[config.mk]
export PLATFORM = ihp-sg13g2
export DESIGN_NAME = spw_link_fsm_param
export DESIGN_NICKNAME = d
export VERILOG_FILES = /design/src/rtl/spw_link_fsm_param.sv
export SDC_FILE = /design/constraint.sdc
export NUM_CORES = 1
export LEC_CHECK = 0
export BUFFER_PORTS_ARGS = -buffer_cell sg13g2_buf_4
export CORE_ASPECT_RATIO = 0.6
export CORE_MARGIN = 25
export CORE_UTILIZATION = 53
export DETAILED_ROUTE_END_ITERATION = 10
export GPL_TIMING_DRIVEN = 0
export PLACE_DENSITY = 0.88
export SYNTH_ARGS = -nofsm -noshare
export SYNTH_HDL_FRONTEND = slang
export SYNTH_SLANG_ARGS = --single-unit
export TNS_END_PERCENT = 50
[constraint.sdc]
create_clock -name pclk -period 1.35 [get_ports pclk]
set_input_delay 0 -clock pclk [delete_from_list [all_inputs] [get_ports pclk]]
set_output_delay 0 -clock pclk [all_outputs]
set_load 0.02 [all_outputs]
[src/rtl/spw_link_fsm_param.sv]
// SpaceWire link-initialisation FSM with cycle-count timeouts,
// sticky gotNULL, error-cause capture and a saturating error counter.
module spw_link_fsm_param #(
   parameter int T_6P4US   = 640,
   parameter int T_12P8US  = 1280,
   parameter int T_850NS   = 85,
   parameter int TMR_W     = 12,
   parameter int ERR_CNT_W = 8
) (
   input  logic                 pclk,
   input  logic                 reset,
   input  logic                 auto_start,
   input  logic                 link_start,
   input  logic                 link_disable,
   input  logic                 rx_error,
   input  logic                 rx_credit_error,
   input  logic                 rx_got_bit,
   input  logic                 rx_got_null,
   input  logic                 rx_got_nchar,
   input  logic                 rx_got_time_code,
   input  logic                 rx_got_fct,
   input  logic                 err_cnt_clr,
   output logic                 rx_resetn,
   output logic                 enable_tx,
   output logic                 send_null_tx,
   output logic                 send_fct_tx,
   output logic                 link_up,
   output logic [2:0]           fsm_state,
   output logic [2:0]           err_cause,
   output logic [ERR_CNT_W-1:0] err_cnt
);

   typedef enum logic [2:0] {
      ST_ERR_RESET  = 3'd0,
      ST_ERR_WAIT   = 3'd1,
      ST_READY      = 3'd2,
      ST_STARTED    = 3'd3,
      ST_CONNECTING = 3'd4,
      ST_RUN        = 3'd5
   } state_e;

   localparam logic [TMR_W-1:0] T_RST  = TMR_W'(T_6P4US - 1);
   localparam logic [TMR_W-1:0] T_TMO  = TMR_W'(T_12P8US - 1);
   localparam logic [TMR_W-1:0] T_SAT  = TMR_W'(T_12P8US);
   localparam logic [TMR_W-1:0] T_DISC = TMR_W'(T_850NS - 1);

   state_e               state_q, state_d;
   logic [TMR_W-1:0]     timer_q, timer_d;
   logic [TMR_W-1:0]     dcnt_q, dcnt_d;
   logic                 gnull_q, gnull_d;
   logic [2:0]           cause_q, cause_d;
   logic [ERR_CNT_W-1:0] cnt_q, cnt_d;

   logic [2:0] cause;
   logic       prem_all, prem_nofct, tmo, disc_to;

   assign prem_all   = rx_got_fct | rx_got_nchar | rx_got_time_code;
   assign prem_nofct = rx_got_nchar | rx_got_time_code;
   assign tmo        = (timer_q == T_TMO);
   assign disc_to    = (state_q == ST_RUN) && !rx_got_bit
                       && (dcnt_q == T_DISC);

   // cause != 0 forces ErrorReset; the if-chain order sets priority
   always_comb begin
      state_d = state_q;
      cause   = 3'd0;
      case (state_q)
         ST_ERR_RESET: begin
            if (timer_q == T_RST) state_d = ST_ERR_WAIT;
         end
         ST_ERR_WAIT: begin
            if (rx_error)      cause   = 3'd1;
            else if (prem_all) cause   = 3'd3;
            else if (tmo)      state_d = ST_READY;
         end
         ST_READY: begin
            if (rx_error)      cause   = 3'd1;
            else if (prem_all) cause   = 3'd3;
            else if (!link_disable &&
                     (link_start || (auto_start && gnull_q)))
               state_d = ST_STARTED;
         end
         ST_STARTED: begin
            if (rx_error)      cause   = 3'd1;
            else if (prem_all) cause   = 3'd3;
            else if (tmo)      cause   = 3'd4;
            else if (gnull_q)  state_d = ST_CONNECTING;
         end
         ST_CONNECTING: begin
            if (rx_error)        cause   = 3'd1;
            else if (prem_nofct) cause   = 3'd3;
            else if (tmo)        cause   = 3'd4;
            else if (rx_got_fct) state_d = ST_RUN;
         end
         ST_RUN: begin
            if (rx_error)             cause = 3'd1;
            else if (rx_credit_error) cause = 3'd2;
            else if (disc_to)         cause = 3'd5;
            else if (link_disable)    cause = 3'd6;
         end
         default: state_d = ST_ERR_RESET;
      endcase
      if (cause != 3'd0) state_d = ST_ERR_RESET;
   end

   always_comb begin
      timer_d = timer_q;
      if (state_d != state_q)  timer_d = '0;
      else if (timer_q != T_SAT) timer_d = timer_q + 1'b1;

      dcnt_d = dcnt_q;
      if (state_q != ST_RUN || rx_got_bit) dcnt_d = '0;
      else if (dcnt_q != T_DISC)           dcnt_d = dcnt_q + 1'b1;

      gnull_d = gnull_q;
      if (state_q == ST_ERR_RESET) gnull_d = 1'b0;
      else if (rx_got_null && (state_q == ST_ERR_WAIT ||
               state_q == ST_READY || state_q == ST_STARTED))
         gnull_d = 1'b1;

      cause_d = cause_q;
      cnt_d   = cnt_q;
      if (cause != 3'd0) begin
         cause_d = cause;
         if (cnt_q != '1) cnt_d = cnt_q + 1'b1;
      end
      if (err_cnt_clr) cnt_d = '0;
   end

   always_ff @(posedge pclk) begin
      if (reset) begin
         state_q <= ST_ERR_RESET;
         timer_q <= '0;
         dcnt_q  <= '0;
         gnull_q <= 1'b0;
         cause_q <= 3'd0;
         cnt_q   <= '0;
      end else begin
         state_q <= state_d;
         timer_q <= timer_d;
         dcnt_q  <= dcnt_d;
         gnull_q <= gnull_d;
         cause_q <= cause_d;
         cnt_q   <= cnt_d;
      end
   end

   always_comb begin
      rx_resetn    = (state_q != ST_ERR_RESET);
      enable_tx    = !reset && (state_q == ST_READY ||
                     state_q == ST_STARTED ||
                     state_q == ST_CONNECTING || state_q == ST_RUN);
      send_null_tx = (state_q == ST_STARTED) ||
                     (state_q == ST_CONNECTING) || (state_q == ST_RUN);
      send_fct_tx  = (state_q == ST_CONNECTING) || (state_q == ST_RUN);
      link_up      = (state_q == ST_RUN);
   end

   assign fsm_state = state_q;
   assign err_cause = cause_q;
   assign err_cnt   = cnt_q;

endmodule

[ihp-sg13g2_excerpts/config.mk]
# Excerpt of ihp-sg13g2/config.mk
# The design's config.mk overrides what is set with ?=.
export DONT_USE_CELLS += \
sg13g2_lgcp_1 \
sg13g2_sighold \
sg13g2_slgcp_1 \
sg13g2_dfrbp_2
export IO_PLACER_V ?= Metal2
export IO_PLACER_H ?= Metal3
export CORE_MARGIN ?= 17.5
export PLACE_DENSITY ?= 0.65
export MIN_ROUTING_LAYER    ?= Metal2
export MAX_ROUTING_LAYER    ?= Metal5
[ihp-sg13g2_excerpts/tech.lef]
# Excerpt of ihp-sg13g2/lef/sg13g2_tech.lef
LAYER Metal2
  TYPE ROUTING ;
  DIRECTION VERTICAL ;
  PITCH 0.48 ;
  WIDTH 0.20 ;
END Metal2
LAYER Metal3
  TYPE ROUTING ;
  DIRECTION HORIZONTAL ;
  PITCH 0.42 ;
  WIDTH 0.20 ;
END Metal3
LAYER Metal4
  TYPE ROUTING ;
  DIRECTION VERTICAL ;
  PITCH 0.48 ;
  WIDTH 0.20 ;
END Metal4
LAYER Metal5
  TYPE ROUTING ;
  DIRECTION HORIZONTAL ;
  PITCH 0.42 ;
  WIDTH 0.20 ;
END Metal5
# Excerpt of ihp-sg13g2/lef/sg13g2_stdcell.lef
SITE CoreSite
  CLASS CORE ;
  SIZE 0.48 BY 3.78 ;
END CoreSite
[ihp-sg13g2_excerpts/setRC.tcl]
# Excerpt of ihp-sg13g2/setRC.tcl
# kohm/um and pF/um, for estimates until the routed wires are extracted.
set_layer_rc -layer Metal2 -resistance 2.53519E-03 -capacitance 1.69121E-04
set_layer_rc -layer Metal3 -resistance 1.54329E-03 -capacitance 1.82832E-04
set_layer_rc -layer Metal4 -resistance 6.31424E-04 -capacitance 1.66454E-04
set_layer_rc -layer Metal5 -resistance 6.84051E-04 -capacitance 8.57431E-05
set_wire_rc -signal -resistance 2.07259E-03 -capacitance 1.73072E-04
set_wire_rc -clock -resistance 2.48603E-03 -capacitance 1.44812E-04
[ihp-sg13g2_excerpts/cells.lib]
/* An excerpt, not the whole library; the values are those that the flow read. Cells: for some kinds
   of gate, the type with the most instances after synthesis (run 1). Some cells of the worst setup
   path after synthesis (run 1) are included. Some of that path's arcs have their delay table, with
   only the index points near the path's slews and loads. Further tables are examples, with their
   first few index points only. Everything else is left out. */
/* ihp-sg13g2/lib/sg13g2_stdcell_typ_1p20V_25C.lib */
library (sg13g2_stdcell_typ_1p20V_25C) {
  delay_model : table_lookup;
  capacitive_load_unit (1,pf);
  leakage_power_unit : "1pW";
  time_unit : "1ns";
  voltage_unit : "1V";
  nom_temperature : 25;
  nom_voltage : 1.2;
  operating_conditions (sg13g2_stdcell_typ_1p20V_25C) {
    process : 1;
    temperature : 25;
    voltage : 1.2;
  }
  power_lut_template (POWER_7x7ds1) {
    variable_1 : input_transition_time;
    variable_2 : total_output_net_capacitance;
  }
  lu_table_template (TIMING_DELAY_7x7ds1) {
    variable_1 : input_net_transition;
    variable_2 : total_output_net_capacitance;
  }
  power_lut_template (passive_POWER_7x1ds1) {
    variable_1 : input_transition_time;
  }
  cell (sg13g2_a21oi_1) {
    area : 9.072;
    cell_leakage_power : 114.477;
    pin (Y) {
      direction : "output";
      function : "!((A1*A2)+B1)";
      timing () {
        related_pin : "A2";
        timing_sense : negative_unate;
        timing_type : combinational;
        cell_fall (TIMING_DELAY_7x7ds1) {
          index_1 ("0.0186, 0.0966");
          index_2 ("0.001, 0.0234");
          values ( \
            "0.0437264, 0.138243", \
            "0.0725252, 0.175583" \
          );
        }
      }
    }
    pin (A1) {
      direction : "input";
      capacitance : 0.00301392;
    }
    pin (A2) {
      direction : "input";
      capacitance : 0.00304949;
    }
    pin (B1) {
      direction : "input";
      capacitance : 0.00287829;
    }
  }
  cell (sg13g2_dfrbpq_1) {
    area : 48.9888;
    cell_leakage_power : 510.516;
    pin (Q) {
      direction : "output";
      function : "IQ";
      timing () {
        related_pin : "CLK";
        timing_sense : non_unate;
        timing_type : rising_edge;
        cell_rise (TIMING_DELAY_7x7ds1) {
          index_1 ("0.0186, 0.0966");
          index_2 ("0.039, 0.0648");
          values ( \
            "0.264872, 0.336742", \
            "0.303134, 0.374646" \
          );
        }
      }
    }
    pin (CLK) {
      direction : "input";
      capacitance : 0.00276968;
      internal_power () {
        rise_power (passive_POWER_7x1ds1) {
          index_1 ("0.0186, 0.0966");
          values ( \
            "0.0110468, 0.0106605" \
          );
        }
      }
    }
    pin (D) {
      direction : "input";
      capacitance : 0.00141962;
    }
    pin (RESET_B) {
      direction : "input";
      capacitance : 0.00508666;
    }
    ff (IQ,IQN) {
      clear : "RESET_B'";
      clocked_on : "CLK";
      next_state : "D";
    }
  }
  cell (sg13g2_inv_2) {
    area : 7.2576;
    pin (Y) {
      direction : "output";
      function : "!(A)";
      timing () {
        related_pin : "A";
        timing_sense : negative_unate;
        timing_type : combinational;
        cell_fall (TIMING_DELAY_7x7ds1) {
          index_1 ("0.0186, 0.0966, 0.174, 0.3294, 0.6408");
          index_2 ("0.001, 0.0468");
          values ( \
            "0.0173028, 0.0716669", \
            "0.0342181, 0.117249", \
            "0.0429622, 0.15119", \
            "0.0539328, 0.201876", \
            "0.0687964, 0.27678" \
          );
        }
      }
    }
    pin (A) {
      direction : "input";
      capacitance : 0.00567488;
    }
  }
  cell (sg13g2_nand2_2) {
    area : 10.8864;
    pin (Y) {
      direction : "output";
      function : "!(A*B)";
      timing () {
        related_pin : "A";
        timing_sense : negative_unate;
        timing_type : combinational;
        cell_rise (TIMING_DELAY_7x7ds1) {
          index_1 ("0.0186, 0.0966");
          index_2 ("0.001, 0.0468, 0.078");
          values ( \
            "0.0204448, 0.0866931, 0.130066", \
            "0.0389719, 0.129352, 0.17423" \
          );
        }
      }
    }
    pin (A) {
      direction : "input";
      capacitance : 0.00559162;
    }
    pin (B) {
      direction : "input";
      capacitance : 0.00571313;
    }
  }
  cell (sg13g2_nand3_1) {
    area : 9.072;
    cell_leakage_power : 87.1848;
    pin (Y) {
      direction : "output";
      function : "!(A*B*C)";
    }
    pin (A) {
      direction : "input";
      capacitance : 0.00287977;
    }
    pin (B) {
      direction : "input";
      capacitance : 0.00300949;
    }
    pin (C) {
      direction : "input";
      capacitance : 0.00297917;
    }
  }
  cell (sg13g2_nor2_1) {
    area : 7.2576;
    cell_leakage_power : 82.9235;
    pin (Y) {
      direction : "output";
      function : "!(A+B)";
    }
    pin (A) {
      direction : "input";
      capacitance : 0.00304068;
    }
    pin (B) {
      direction : "input";
      capacitance : 0.00291906;
    }
  }
  cell (sg13g2_nor4_2) {
    area : 21.7728;
    pin (Y) {
      direction : "output";
      function : "!(A+B+C+D)";
      timing () {
        related_pin : "C";
        timing_sense : negative_unate;
        timing_type : combinational;
        cell_rise (TIMING_DELAY_7x7ds1) {
          index_1 ("0.0186, 0.0966");
          index_2 ("0.001, 0.0468, 0.078");
          values ( \
            "0.0914896, 0.366506, 0.550948", \
            "0.115165, 0.392629, 0.577629" \
          );
        }
      }
    }
    pin (A) {
      direction : "input";
      capacitance : 0.00575888;
    }
    pin (B) {
      direction : "input";
      capacitance : 0.00571716;
    }
    pin (C) {
      direction : "input";
      capacitance : 0.00567206;
    }
    pin (D) {
      direction : "input";
      capacitance : 0.00553397;
    }
  }
  cell (sg13g2_o21ai_1) {
    area : 9.072;
    pin (Y) {
      direction : "output";
      function : "!((A1+A2)*B1)";
      timing () {
        related_pin : "A2";
        timing_sense : negative_unate;
        timing_type : combinational;
        cell_fall (TIMING_DELAY_7x7ds1) {
          index_1 ("0.0186, 0.0966");
          index_2 ("0.001, 0.0234");
          values ( \
            "0.0393224, 0.133673", \
            "0.0625656, 0.168741" \
          );
        }
      }
    }
    pin (A1) {
      direction : "input";
      capacitance : 0.00337155;
    }
    pin (A2) {
      direction : "input";
      capacitance : 0.0033406;
    }
    pin (B1) {
      direction : "input";
      capacitance : 0.00320963;
    }
  }
  cell (sg13g2_or4_1) {
    area : 14.5152;
    pin (X) {
      direction : "output";
      function : "(A+B+C+D)";
      timing () {
        related_pin : "C";
        timing_sense : positive_unate;
        timing_type : combinational;
        cell_fall (TIMING_DELAY_7x7ds1) {
          index_1 ("0.0186, 0.0966");
          index_2 ("0.001, 0.0234");
          values ( \
            "0.166238, 0.252877", \
            "0.191865, 0.279143" \
          );
        }
      }
    }
    pin (A) {
      direction : "input";
      capacitance : 0.00258785;
    }
    pin (B) {
      direction : "input";
      capacitance : 0.00249715;
    }
    pin (C) {
      direction : "input";
      capacitance : 0.00246439;
    }
    pin (D) {
      direction : "input";
      capacitance : 0.00238229;
    }
  }
  cell (sg13g2_xnor2_1) {
    area : 14.5152;
    cell_leakage_power : 194.767;
    pin (Y) {
      direction : "output";
      function : "!(A^B)";
      internal_power () {
        related_pin : "B";
        rise_power (POWER_7x7ds1) {
          index_1 ("0.0186, 0.0966");
          index_2 ("0.001, 0.0234");
          values ( \
            "0.00795466, 0.0079216", \
            "0.00761747, 0.00777512" \
          );
        }
      }
    }
    pin (A) {
      direction : "input";
      capacitance : 0.00562179;
    }
    pin (B) {
      direction : "input";
      capacitance : 0.00508831;
    }
  }
}
=== Yosys cells after proc, flatten, opt, wreduce, memory -nomap -nowiden ===
Index checks and enable logic that the tools add are counted.

* Register bits: 39
* Input port bits: 13
* Output and inout port bits: 19
* Word-level logic and storage cells: 82

* Add/subtract/negate cells: 3
* Equality and inequality tests: 13
* Muxes and demuxes: 29
* Bitwise logic cells: 3
* Reduce and logical (&&, ||, !) cells: 28

{| class="wikitable"
|+ Operators with widths
! kind !! number
|-
| $mux W3 || 25
|-
| $add A12 B1 Y12 const B || 2
|-
| $pmux W3 S6 || 1
|-
| $eq A12 B10 Y1 const B || 1
|-
| $eq A12 B11 Y1 const B || 1
|-
| $eq A12 B7 Y1 const B || 1
|-
| $ne A12 B11 Y1 const B || 1
|-
| $ne A12 B7 Y1 const B || 1
|-
| $pmux W3 S4 || 1
|-
| $logic_or A1 B1 Y1 || 10
|-
| $reduce_or A2 Y1 || 5
|-
| $add A8 B1 Y8 const B || 1
|-
| $ne A8 B8 Y1 const B || 1
|-
| $eq A3 B2 Y1 const B || 2
|-
| $eq A3 B3 Y1 const B || 2
|-
| $logic_and A1 B1 Y1 || 6
|-
| $reduce_bool A3 Y1 || 2
|-
| $mux W2 || 2
|-
| $eq A3 B1 Y1 const B || 1
|-
| $logic_not A1 Y1 || 3
|-
| $logic_not A3 Y1 || 1
|-
| $ne A3 B3 Y1 || 1
|-
| $ne A3 B3 Y1 const B || 1
|-
| $or A1 B1 Y1 || 3
|-
| $reduce_and A2 Y1 || 1
|}

=== Logic depth before layout (Yosys ltp) ===
Gate-level depths: netlist (run 1).

* Depth after elaboration: 11
* Gate-level depth with buffers: 10
* Depth with buffers taken out: 9

=== Least setup slack after synthesis (run 1) ===
OpenSTA, ideal clock, no wires.

* Path type: register to register
* Start point: register state_q[1], in the netlist fsm_state[1]
* End point: register timer_q[6]
* Library setup time: 0.135 ns
* Arrival time: 1.428 ns
* Required time: 1.215 ns
* Path slack: -0.213 ns
* Stages on the path, launching flop included: 11
* Path buffers: 1
* Period minus slack after synthesis: 1.563 ns
* Cell sequence: dfrbpq_1 -> inv_2 -> nand2_2 -> inv_2 -> a22oi_1 -> a21oi_1 -> or4_1 -> nor4_2 -> o21ai_1 -> buf_8 -> nor4_2

* Cells in the longest elaborated chain, start to end: 11
* Elaborated cells between the ends (all ways): 33
* Those cells by class: eq/ne: 6; mux: 21; reduce/logical: 6

{| class="wikitable"
|+ RTL lines
! what !! RTL line !! text
|-
| start: declaration || 47 || <nowiki>state_e state_q, state_d;</nowiki>
|-
| start signal: assignment || 139 || <nowiki>state_q <= state_d;</nowiki>
|-
| $eq A3 B3 Y1 || 60, 67 ||
|-
| $logic_and A1 B1 Y1 || 60 || <nowiki>assign disc_to = (state_q == ST_RUN) && !rx_got_bit</nowiki>
|-
| $logic_and A1 B1 Y1 || 61 || <nowiki>&& (dcnt_q == T_DISC);</nowiki>
|-
| $mux W3 || 98 || <nowiki>else if (disc_to) cause = 3'd5;</nowiki>
|-
| $mux W3 || 97 || <nowiki>else if (rx_credit_error) cause = 3'd2;</nowiki>
|-
| $mux W3 || 96 || <nowiki>if (rx_error) cause = 3'd1;</nowiki>
|-
| $pmux W3 S4 || 67 || <nowiki>case (state_q)</nowiki>
|-
| $reduce_bool A3 Y1 || 103 || <nowiki>if (cause != 3'd0) state_d = ST_ERR_RESET;</nowiki>
|-
| $mux W3 || 103 ||
|-
| $ne A3 B3 Y1 (*) || 108 || <nowiki>if (state_d != state_q) timer_d = '0;</nowiki>
|-
| $reduce_or A2 Y1 (no source line) (*) || n/a ||
|-
| end signal: assignment || 140 || <nowiki>timer_q <= timer_d;</nowiki>
|-
| end: declaration || 48 || <nowiki>logic [TMR_W-1:0] timer_q, timer_d;</nowiki>
|}

Every way passes the cells marked *; elsewhere a longest branch is shown, timed or not.
A chain may end at the register's enable or synchronous reset.

=== Worst setup path after layout (run 1) ===
* Start point: register state_q[0], in the netlist fsm_state[0]
* End point: register timer_q[4]

Same word-level chain as after synthesis.

=== Cells and area after synthesis (run 1), for the excerpt's cell types ===
{| class="wikitable"
|+ Instances and area
! cell !! number !! area (um^2)
|-
| dfrbpq_1 || 39 || 1910.6
|-
| nor2_1 || 28 || 203.2
|-
| xnor2_1 || 16 || 232.2
|-
| a21oi_1 || 16 || 145.2
|-
| nand3_1 || 14 || 127.0
|-
| nor4_2 || 12 || 261.3
|-
| o21ai_1 || 11 || 99.8
|-
| or4_1 || 3 || 43.5
|-
| inv_2 || 3 || 21.8
|-
| nand2_2 || 1 || 10.9
|-
| other types (24) || 120 || 1221.0
|-
| total || 263 || 4276.5
|}

=== Cell delays on the worst setup path before layout (run 1) ===
OpenSTA, ideal clock, no wires.

* Path type: register to register
* Clock arrival at the launching flip-flop: 0.0000 ns

{| class="wikitable"
|+ Arcs
! cell !! arc !! edge in and out !! input transition (ns) !! fanout !! output load (pF) !! cell delay (ns) !! output arrival (ns)
|-
| dfrbpq_1 || CLK->Q || rise->rise || 0.0000 || 10 || 0.0474 || 0.2791 || 0.2791
|-
| inv_2 || A->Y || rise->fall || 0.1991 || 4 || 0.0143 || 0.0780 || 0.3571
|-
| nand2_2 || A->Y || fall->rise || 0.0570 || 4 || 0.0150 || 0.0535 || 0.4106
|-
| inv_2 || A->Y || rise->fall || 0.0664 || 6 || 0.0350 || 0.0810 || 0.4916
|-
| a22oi_1 || A2->Y || fall->rise || 0.0658 || 1 || 0.0031 || 0.0920 || 0.5837
|-
| a21oi_1 || A2->Y || rise->fall || 0.0691 || 3 || 0.0084 || 0.0955 || 0.6792
|-
| or4_1 || C->X || fall->fall || 0.0888 || 5 || 0.0179 || 0.2552 || 0.9344
|-
| nor4_2 || B->Y || fall->rise || 0.0897 || 1 || 0.0035 || 0.1448 || 1.0791
|-
| o21ai_1 || A2->Y || rise->fall || 0.0964 || 3 || 0.0143 || 0.1257 || 1.2049
|-
| buf_8 || A->X || fall->fall || 0.1057 || 10 || 0.0561 || 0.1230 || 1.3278
|-
| nor4_2 || C->Y || fall->rise || 0.0389 || 1 || 0.0014 || 0.1001 || 1.4279
|}

* Arrival time: 1.4279 ns
* Required time: 1.2148 ns
* Path slack: -0.2131 ns

==> results.cfg, run 1 <==
[floorplanning]
tap-cell-count = 0
die_y_um = 120
core_um2 = 7840
die_area_um2 = 19800
num_rows = 18
die_x_um = 166
initial_core_util = 0.546
io_pins = 32

[timing]
fin_ws_ps = -377
hold_viol_final = 0
slew_violations = 0
rsz0062_at_grt = true
period_share = 1.28
maxSlewHeadroom = 0.797
setup_viol = 27
max_slew.worst_pin.slew_ps = 510
drv_fanout = 0
period_needed_ps = 1730
tns_ps = -7220
fmax_ghz = 0.579
finalClockSkew_ps = 12.4

[run_status]
violations = setup timing
outcome = finished with violations

[layout]
final_layout_size_suffix_gt1_frac = 0.263
diodes = 0
final_area_um2 = 5950
mostFrequentLayoutCells = buf_1 (60), buf_4 (41), tiehi (39)
n_fill_cell = 308
syn_to_final_growth_pct = 39.2
final_common_cell = buf_1
final_cells = 410
fin_nets = 418

[drt]
viasPerCell = 6.24
drc = 0
wl_per_cell_um = 25.8
wirelength_um = 10600
first_pass_iters = 4
vias = 2557
dr.first_iter.drc_count = 187
ant_nets = 0

[power]
p_sw_uw = 336
p_sw_frac = 0.150
p_comb_frac = 0.040
p_leak_uw = 0.163
power.total_uw = 2240
p_per_area_nw_per_um2 = 376
pwr-share-seq = 0.702
p_int_uw = 1900
clkPwrFrac = 0.258
ir_worst_vdd_mv = 5.89

[hold_path]
hp-class = primary input to register

[cts]
clock_latency_ps = 230
max-clock-path-buffers = 2
h-tree-depth = 3
clkSlewWorstSetupHoldPaths_ps = 50
cts_root_buffer = buf_4
cts_tree = done
cts_buffers = 9
cts.sinks = 39

[logic_synthesis]
synth_cell_types = 34
syn_avg_cell_area_um2 = 16.3
synth_seq_cells = 39
synth_top_area_frac = 0.447
yosysWarnings = 1
synthCells = 263
synth_area_leaders = dfrbpq_1 (45%), nor4_2 (6.1%), xnor2_1 (5.4%), nor2_1 (4.8%), a21oi_1 (3.4%)
syn-cell-area_um2 = 4280
yosysTopAreaCell = dfrbpq_1
seq_area_frac_synth = 0.447

[grt]
grt_pass1_wl_um = 15700
grt_usage = 0.0689
antenna_found_initial = 0
grt_max_degree = 9
gr-total-overflow = 0
grt_pass1_vias = 2425

[setup_path]
critPathCaptureType = register
cp_slowest_cell = or4_1
reg2reg_slack_ps = -380
crit_arrival_ps = 1820
critPathLaunchType = register
cpPeakStageDelay_ps = 270
critPathBufInv = 5
worstPathCellList = buf_2, buf_4, nand2b_1, nor3_1, and4_1, or4_1, nor4_2, o21ai_1, buf_8, buf_16, buf_1, nor4_2
path_common_cell = nor4_2
cp_max_fo = 8
crit_family = simple AND/OR/NAND/NOR gates
critical_path_class = register to register
cp.required_ps = 1450

[placed_design]
hpwlAfterDp_um = 6730
place_congestion = 0.498
dp.cells = 340
placed_area_um2 = 5080
io_buffers = 31
preCtsSetupSlack_ps = -677

[job]
max-cap-violations = 0
==> per-stage QoR <==
stage	utilization	hold WS (ps)
after global placement	0.641	193
after detailed placement	0.648	193
after floorplan	-	112
final	0.759	66.1
after CTS	0.742	29.8
after global routing	0.759	41.1
==> sequential cells by signal (all words and copies together) (netlist names) <==
signal	cells
gnull_q	1
dcnt_q	12
timer_q	12
fsm_state	3
err_cause	3
err_cnt	8
==> worst reg2reg max path, stage by stage, from the launching register on <==
cell and delay (ps):
dfrbpq_2 220, buf_2 100, buf_4 100, nand2b_1 60
nor3_1 40, and4_1 100, or4_1 270, nor4_2 170
o21ai_1 150, buf_8 110, buf_16 80, buf_1 70
nor4_2 100
==> cell families (layout without fill, tap and decap cells) <==
family                    Yosys count  after routing  share of synthesized area
buffers and inverters              24            133                     0.0437
xor gates and xnor gates           26             26                     0.0882
DFF                                39             39                      0.447
and+or+nand+nor                   135            135                      0.328
AOI/OAI and AO/OA                  38             38                     0.0912
other                               1             39                    0.00170
==> power by group through the flow <==
stage | clock, µW | sequential, µW | combinational, µW
after global routing | 631 | 1570 | 97.2
after global placement | 0 | 1600 | 64.6
after detailed placement | 0 | 1600 | 67.4
after floorplan | 0 | 1590 | 34.8
after CTS | 581 | 1580 | 73.4
final | 578 | 1570 | 89.2
==> worst paths after layout <==
kind,depth (start not counted),startpoint,to
max,12,fsm_state[0],timer_q[4]
min,3,reset,timer_q[11]
max reg2reg,12,fsm_state[0],timer_q[4]
min reg2reg,2,err_cause[1],err_cause[1]
==> what timing repair did <==
item	CTS	global route
hold buffers	2	0
endpoints found under the hold margin	2	0
setup buffers	43	18
resized for setup	39	12
pin swaps	31	17
setup endpoints to repair	33	34
==> layout make-up <==
cell class	instances	area (µm²)	area share
clock buffers	15	174	0.0293
clock inverters	1	5.44	0.000915
plain buffers	8	94.3	0.0159
flip-flops and latches	39	1930	0.325
multi-input cells	199	2320	0.389
repair buffers	93	1040	0.174
tie cells	39	283	0.0476
inverters	16	111	0.0186
==> cells in the mapped netlist <==
library cell	number
a21o_1	4
a21o_2	1
a21oi_1	16
a21oi_2	1
a221oi_1	3
a22oi_1	2
and2_1	3
and3_1	2
and4_1	2
and4_2	1
buf_1	4
buf_2	2
buf_8	2
dfrbpq_1	39
inv_1	13
inv_2	3
nand2_1	12
nand2_2	1
nand2b_1	7
nand3_1	14
nand4_1	9
nor2_1	28
nor2b_1	5
nor3_1	11
nor3_2	1
nor4_1	10
nor4_2	12
o21ai_1	11
or2_1	10
or3_1	4
or4_1	3
tiehi	1
xnor2_1	16
xor2_1	10
==> layer usage <==
| layer | track usage | vias to the layer above | wire length (µm) | part of all wire |
|---|---|---|---|---|
| Metal1 | - | 1214 | - | - |
| Metal2 | 0.172 | 1166 | 5120 | 0.48 |
| Metal3 | 0.110 | 163 | 4410 | 0.42 |
| Metal4 | 0.00254 | 14 | 913 | 0.086 |
| Metal5 | 0 | - | 140 | 0.013 |
Power figures use the tool's default switching activity.
==> run 2: changes to the inputs <==
--- a/config.mk
+++ b/config.mk
@@ -9,8 +9,10 @@
 export CORE_ASPECT_RATIO = 0.6
 export CORE_MARGIN = 25
 export CORE_UTILIZATION = 53
+export CTS_BUF_LIST = sg13g2_buf_16
 export DETAILED_ROUTE_END_ITERATION = 10
 export GPL_TIMING_DRIVEN = 0
+export MAX_ROUTING_LAYER = Metal4
 export PLACE_DENSITY = 0.88
 export SYNTH_ARGS = -nofsm -noshare
 export SYNTH_HDL_FRONTEND = slang
==> results.cfg, run 2 (synthesis results as in run 1) <==
[drt]
wirelength_um = 12400
dr.first_iter.drc_count = 337
wl_per_cell_um = 30.3
viasPerCell = 6.52
metal4_length_um = 1260
first_pass_iters = 4
metal2Wirelength_um = 5860
metal3WireLength_um = 5270
vias = 2665
drc = 0
ant_nets = 0

[run_status]
violations = setup timing
outcome = finished with violations

[layout]
final_common_cell = buf_1
final_cells = 409
diodes = 0
final_layout_size_suffix_gt1_frac = 0.284
syn_to_final_growth_pct = 48.1
mostFrequentLayoutCells = buf_1 (50), tiehi (39), buf_4 (33)
fin_nets = 417
n_fill_cell = 249
final_area_um2 = 6330
fin_util = 0.808

[floorplanning]
io_pins = 32
num_rows = 18
die_y_um = 120
tap-cell-count = 0
core_um2 = 7840
initial_core_util = 0.546
die_area_um2 = 19800
die_x_um = 166

[timing]
fmax_ghz = 0.550
max_slew.worst_pin.slew_ps = 666
rsz0062_at_grt = true
setup_viol = 26
finalClockSkew_ps = 8.25
maxSlewHeadroom = 0.734
hold_viol_final = 0
drv_fanout = 0
period_share = 1.35
period_needed_ps = 1820
fin_ws_ps = -468
fin_hold_ws_ps = 32.4
slew_violations = 0

[setup_path]
critical_path_class = register to register
reg2regPathDepth = 11
worstPathCellList = buf_8, buf_4, nand2b_1, nor4_1, a21o_2, nor4_2, o21ai_1, buf_8, buf_16, buf_1, nor4_2
reg2reg_slack_ps = -470
cpPeakStageDelay_ps = 300
rr_startpoint = fsm_state[0]
critPathCaptureType = register
regToRegEndpoint = timer_q[6]
cp_max_fo = 8
critPathLaunchType = register
cp_slowest_cell = nor4_1
cp.required_ps = 1380
crit_arrival_ps = 1850

[power]
p_sw_uw = 475
p_int_uw = 2600
clkPwrFrac = 0.456
p_leak_uw = 0.157
pwr-share-seq = 0.515
p_comb_frac = 0.029
ir_worst_vdd_mv = 9.08
p_sw_frac = 0.155
p_per_area_nw_per_um2 = 485

[grt]
antenna_found_initial = 0
grt_pass1_vias = 2519
grt_pass1_wl_um = 17400
grt_usage = 0.108
grt_max_degree = 9
gr-total-overflow = 0

[placed_design]
placed_area_um2 = 5080
dp.cells = 340
hpwlAfterDp_um = 6730
place_congestion = 0.616
io_buffers = 31

[cts]
h-tree-depth = 3
cts.sinks = 39
max-clock-path-buffers = 2
clock_latency_ps = 160
cts_root_buffer = buf_16
cts_buffers = 9
cts_tree = done
clkSlewWorstSetupHoldPaths_ps = 20

[hold_path]
min_path_cells = 3
min_from = err_cnt_clr
hp-class = primary input to register
hold_end = err_cnt[7]

[job]
max-cap-violations = 0
==> run 2: per-layer routing <==
layer	up-vias	part of all wire	GRT usage
Metal1	1208	-	-
Metal2	1243	0.47	0.191
Metal3	214	0.43	0.122
Metal4	0	0.10	0.00532
Metal5	-	0	-
==> run 2: worst max-delay path by stage <==
stage	endpoint	cells after the start	slack [ps]	from
floorplan	timer_q[6]	8	-110	timer_q[2]
global placement	timer_q[2]	9	-320	fsm_state[0]
detailed placement	timer_q[2]	11	-680	fsm_state[0]
CTS	timer_q[5]	10	-230	fsm_state[1]
global route	timer_q[6]	11	-550	fsm_state[0]
finish	timer_q[6]	11	-470	fsm_state[0]
==> run 2: final cells by class <==
| type | count | area (µm²) | area share |
|---|---|---|---|
| Buffer | 8 | 114 | 0.0181 |
| Tie cell | 39 | 283 | 0.0447 |
| Clock buffer | 9 | 408 | 0.0645 |
| Inverter | 16 | 112 | 0.0178 |
| Clock inverter | 7 | 38.1 | 0.00602 |
| Multi-Input combinational cell | 199 | 2350 | 0.371 |
| Sequential cell | 39 | 1930 | 0.305 |
| Timing Repair Buffer | 92 | 1100 | 0.174 |
==> run 2: worst max-delay path: cells and delay by family (launching register included) <==
kind,cells,cell delay [ps]
AO/OA/AOI/OAI,2,410
AND/OR/NAND/NOR,4,510
flip-flops,1,240
buffers and inverters,5,500
==> run 2: timing repair <==
item,4_1_cts,5_1_grt
resized for setup,47,20
pin swaps,21,22
hold buffers,0,0
setup endpoints to repair,35,34
hold endpoints to repair,0,0
setup buffers,46,17
==> run 2: power by group through the flow <==
stage,clock [µW],sequential (µW),combinational [µW]
CTS,1390,1580,70.6
floorplan,0,1590,34.8
global route,1450,1580,97.8
global placement,0,1600,64.6
finish,1400,1580,90.3
detailed placement,0,1600,67.4
==> run 2: per-stage QoR <==
| stage | total power, µW | setup slack, ps | setup TNS (ps) |
|---|---|---|---|
| 2_1_floorplan | 1630 | -109 | -1190 |
| 3_3_place_gp | 1660 | -319 | -5580 |
| 3_5_place_dp | 1660 | -677 | -11640 |
| 4_1_cts | 3050 | -230 | -3700 |
| 5_1_grt | 3130 | -552 | -10090 |
| 6_report | 3070 | -468 | -7900 |
==> run 3: changes to the inputs <==
--- a/config.mk
+++ b/config.mk
@@ -7,13 +7,14 @@
 export LEC_CHECK = 0
 export BUFFER_PORTS_ARGS = -buffer_cell sg13g2_buf_4
 export CORE_ASPECT_RATIO = 0.6
-export CORE_MARGIN = 25
+export CORE_MARGIN = 20
 export CORE_UTILIZATION = 53
 export CTS_BUF_LIST = sg13g2_buf_16
 export DETAILED_ROUTE_END_ITERATION = 10
 export GPL_TIMING_DRIVEN = 0
 export MAX_ROUTING_LAYER = Metal4
 export PLACE_DENSITY = 0.88
+export RECOVER_POWER = 50
 export SYNTH_ARGS = -nofsm -noshare
 export SYNTH_HDL_FRONTEND = slang
 export SYNTH_SLANG_ARGS = --single-unit
==> results.cfg, run 3 (synthesis results as in run 1) <==
[run_status]
outcome = finished with violations
violations = setup timing

[layout]
fin_util = 0.860
fin_nets = 431
multi_input_area_um2 = 2380
diodes = 0
regArea_um2 = 1940
final_layout_size_suffix_gt1_frac = 0.289
syn_to_final_growth_pct = 49.6
final_area_um2 = 6400
mostFrequentLayoutCells = buf_1 (67), tiehi (39), buf_4 (28)
final_common_cell = buf_1
n_fill_cell = 207

[drt]
drc = 0
wirelength_um = 15400
first_pass_iters = 5
ant_nets = 0
viasPerCell = 7.17
vias = 3027
wl_per_cell_um = 36.4
dr.first_iter.drc_count = 428

[cts]
clkSlewWorstSetupHoldPaths_ps = 20
cts_tree = done
cts.sinks = 39
cts_buffers = 9
h-tree-depth = 3
clock_latency_ps = 170
cts_root_buffer = buf_16
max-clock-path-buffers = 2
cts_hold_buffers = 0

[setup_path]
crit_family = simple AND/OR/NAND/NOR gates
worstPathCellList = nand4_1, nor2_1, nand3_1, or2_1, o21ai_1, buf_1, o21ai_1, a21oi_1
critPathBufInv = 1
cp.required_ps = 1380
rr_startpoint = err_cnt[1]
cpPeakStageDelay_ps = 300
cp_max_fo = 5
crit_arrival_ps = 1840
critical_path_class = register to register
critPathLaunchType = register
reg2reg_slack_ps = -460
path_common_cell = o21ai_1
regToRegEndpoint = err_cnt[4]
critPathCaptureType = register
reg2regPathDepth = 8
cp_slowest_cell = nand4_1

[grt]
grt_max_degree = 9
grt_pass1_vias = 2721
gr-total-overflow = 0
grt_pass1_wl_um = 18800
antenna_found_initial = 0
grt_usage = 0.137

[placed_design]
placed_area_um2 = 5080
io_buffers = 31
hpwlAfterDp_um = 6940
place_congestion = 0.646
preCtsSetupSlack_ps = -643

[floorplanning]
die_y_um = 110
io_pins = 32
num_rows = 17
die_area_um2 = 17100
die_x_um = 156
initial_core_util = 0.575
tap-cell-count = 0
core_um2 = 7430

[timing]
period_share = 1.34
tns_ps = -10990
rsz0062_at_grt = true
setup_viol = 33
maxSlewHeadroom = 0.830
period_needed_ps = 1810
slew_violations = 0
max_slew.worst_pin.slew_ps = 425
hold_viol_final = 0
drv_fanout = 0
fmax_ghz = 0.553
finalClockSkew_ps = 4.69
fin_ws_ps = -458

[power]
p_per_area_nw_per_um2 = 484
p_leak_uw = 0.130
ir_worst_vdd_mv = 6.61
power.total_uw = 3090

[hold_path]
min_from = err_cnt_clr
min_path_cells = 3
hp-class = primary input to register
hold_end = err_cnt[7]

[job]
max-cap-violations = 0
==> run 3: power breakdown <==
group          internal, µW  total, µW  switching, µW
Sequential             1580       1580           3.27
Clock                   981       1410            432
Combinational          35.8       99.2           63.4
==> run 3: worst max-delay path by stage <==
stage / from / endpoint / slack, ps / cells after the start
6_report: err_cnt[1] / err_cnt[4] / -460 / 8
5_1_grt: err_cnt[1] / err_cnt[4] / -520 / 8
4_1_cts: dcnt_q[10] / timer_q[5] / -230 / 9
3_5_place_dp: fsm_state[1] / timer_q[9] / -640 / 12
3_3_place_gp: timer_q[2] / timer_q[9] / -330 / 8
2_1_floorplan: timer_q[2] / timer_q[6] / -110 / 8
==> run 3: what timing repair did <==
action / in CTS / in global routing
setup buffers: 49 / 27
gates resized for setup: 50 / 20
endpoints found under the setup margin: 32 / 32
pin swaps: 36 / 33
==> run 3: cell type report <==
| type | count | share of cell area |
|---|---|---|
| Tie cell | 39 | 0.0443 |
| Timing Repair Buffer | 106 | 0.177 |
| Buffer | 8 | 0.0193 |
| Clock buffer | 9 | 0.0638 |
| Inverter | 16 | 0.0162 |
| Multi-Input combinational cell | 199 | 0.372 |
| Sequential cell | 39 | 0.303 |
| Clock inverter | 6 | 0.00511 |
==> run 3: per-stage QoR <==
| stage | instances | hold slack (ps) |
|---|---|---|
| 6_report | 422 | 31.5 |
| 5_1_grt | 422 | 26.3 |
| 4_1_cts | 400 | 24.4 |
| 3_5_place_dp | 340 | 199 |
| 3_3_place_gp | 332 | 193 |
| 2_1_floorplan | 301 | 112 |
==> run 3: worst reg2reg max path, stage delays in order, from the launching register on <==
cell and delay (ps):
dfrbpq_1 270, nand4_1 300, nor2_1 240, nand3_1 300, or2_1 190, o21ai_1 100
buf_1 120, o21ai_1 60, a21oi_1 90
==> run 3: metal layers <==
| metal | up-vias | track usage | wire length [µm] |
|---|---|---|---|
| Metal2 | 1376 | 0.245 | 6310 |
| Metal4 | 0 | 0.0117 | 2720 |
| Metal5 | - | - | 0 |
| Metal3 | 413 | 0.151 | 6340 |
| Metal1 | 1238 | - | - |
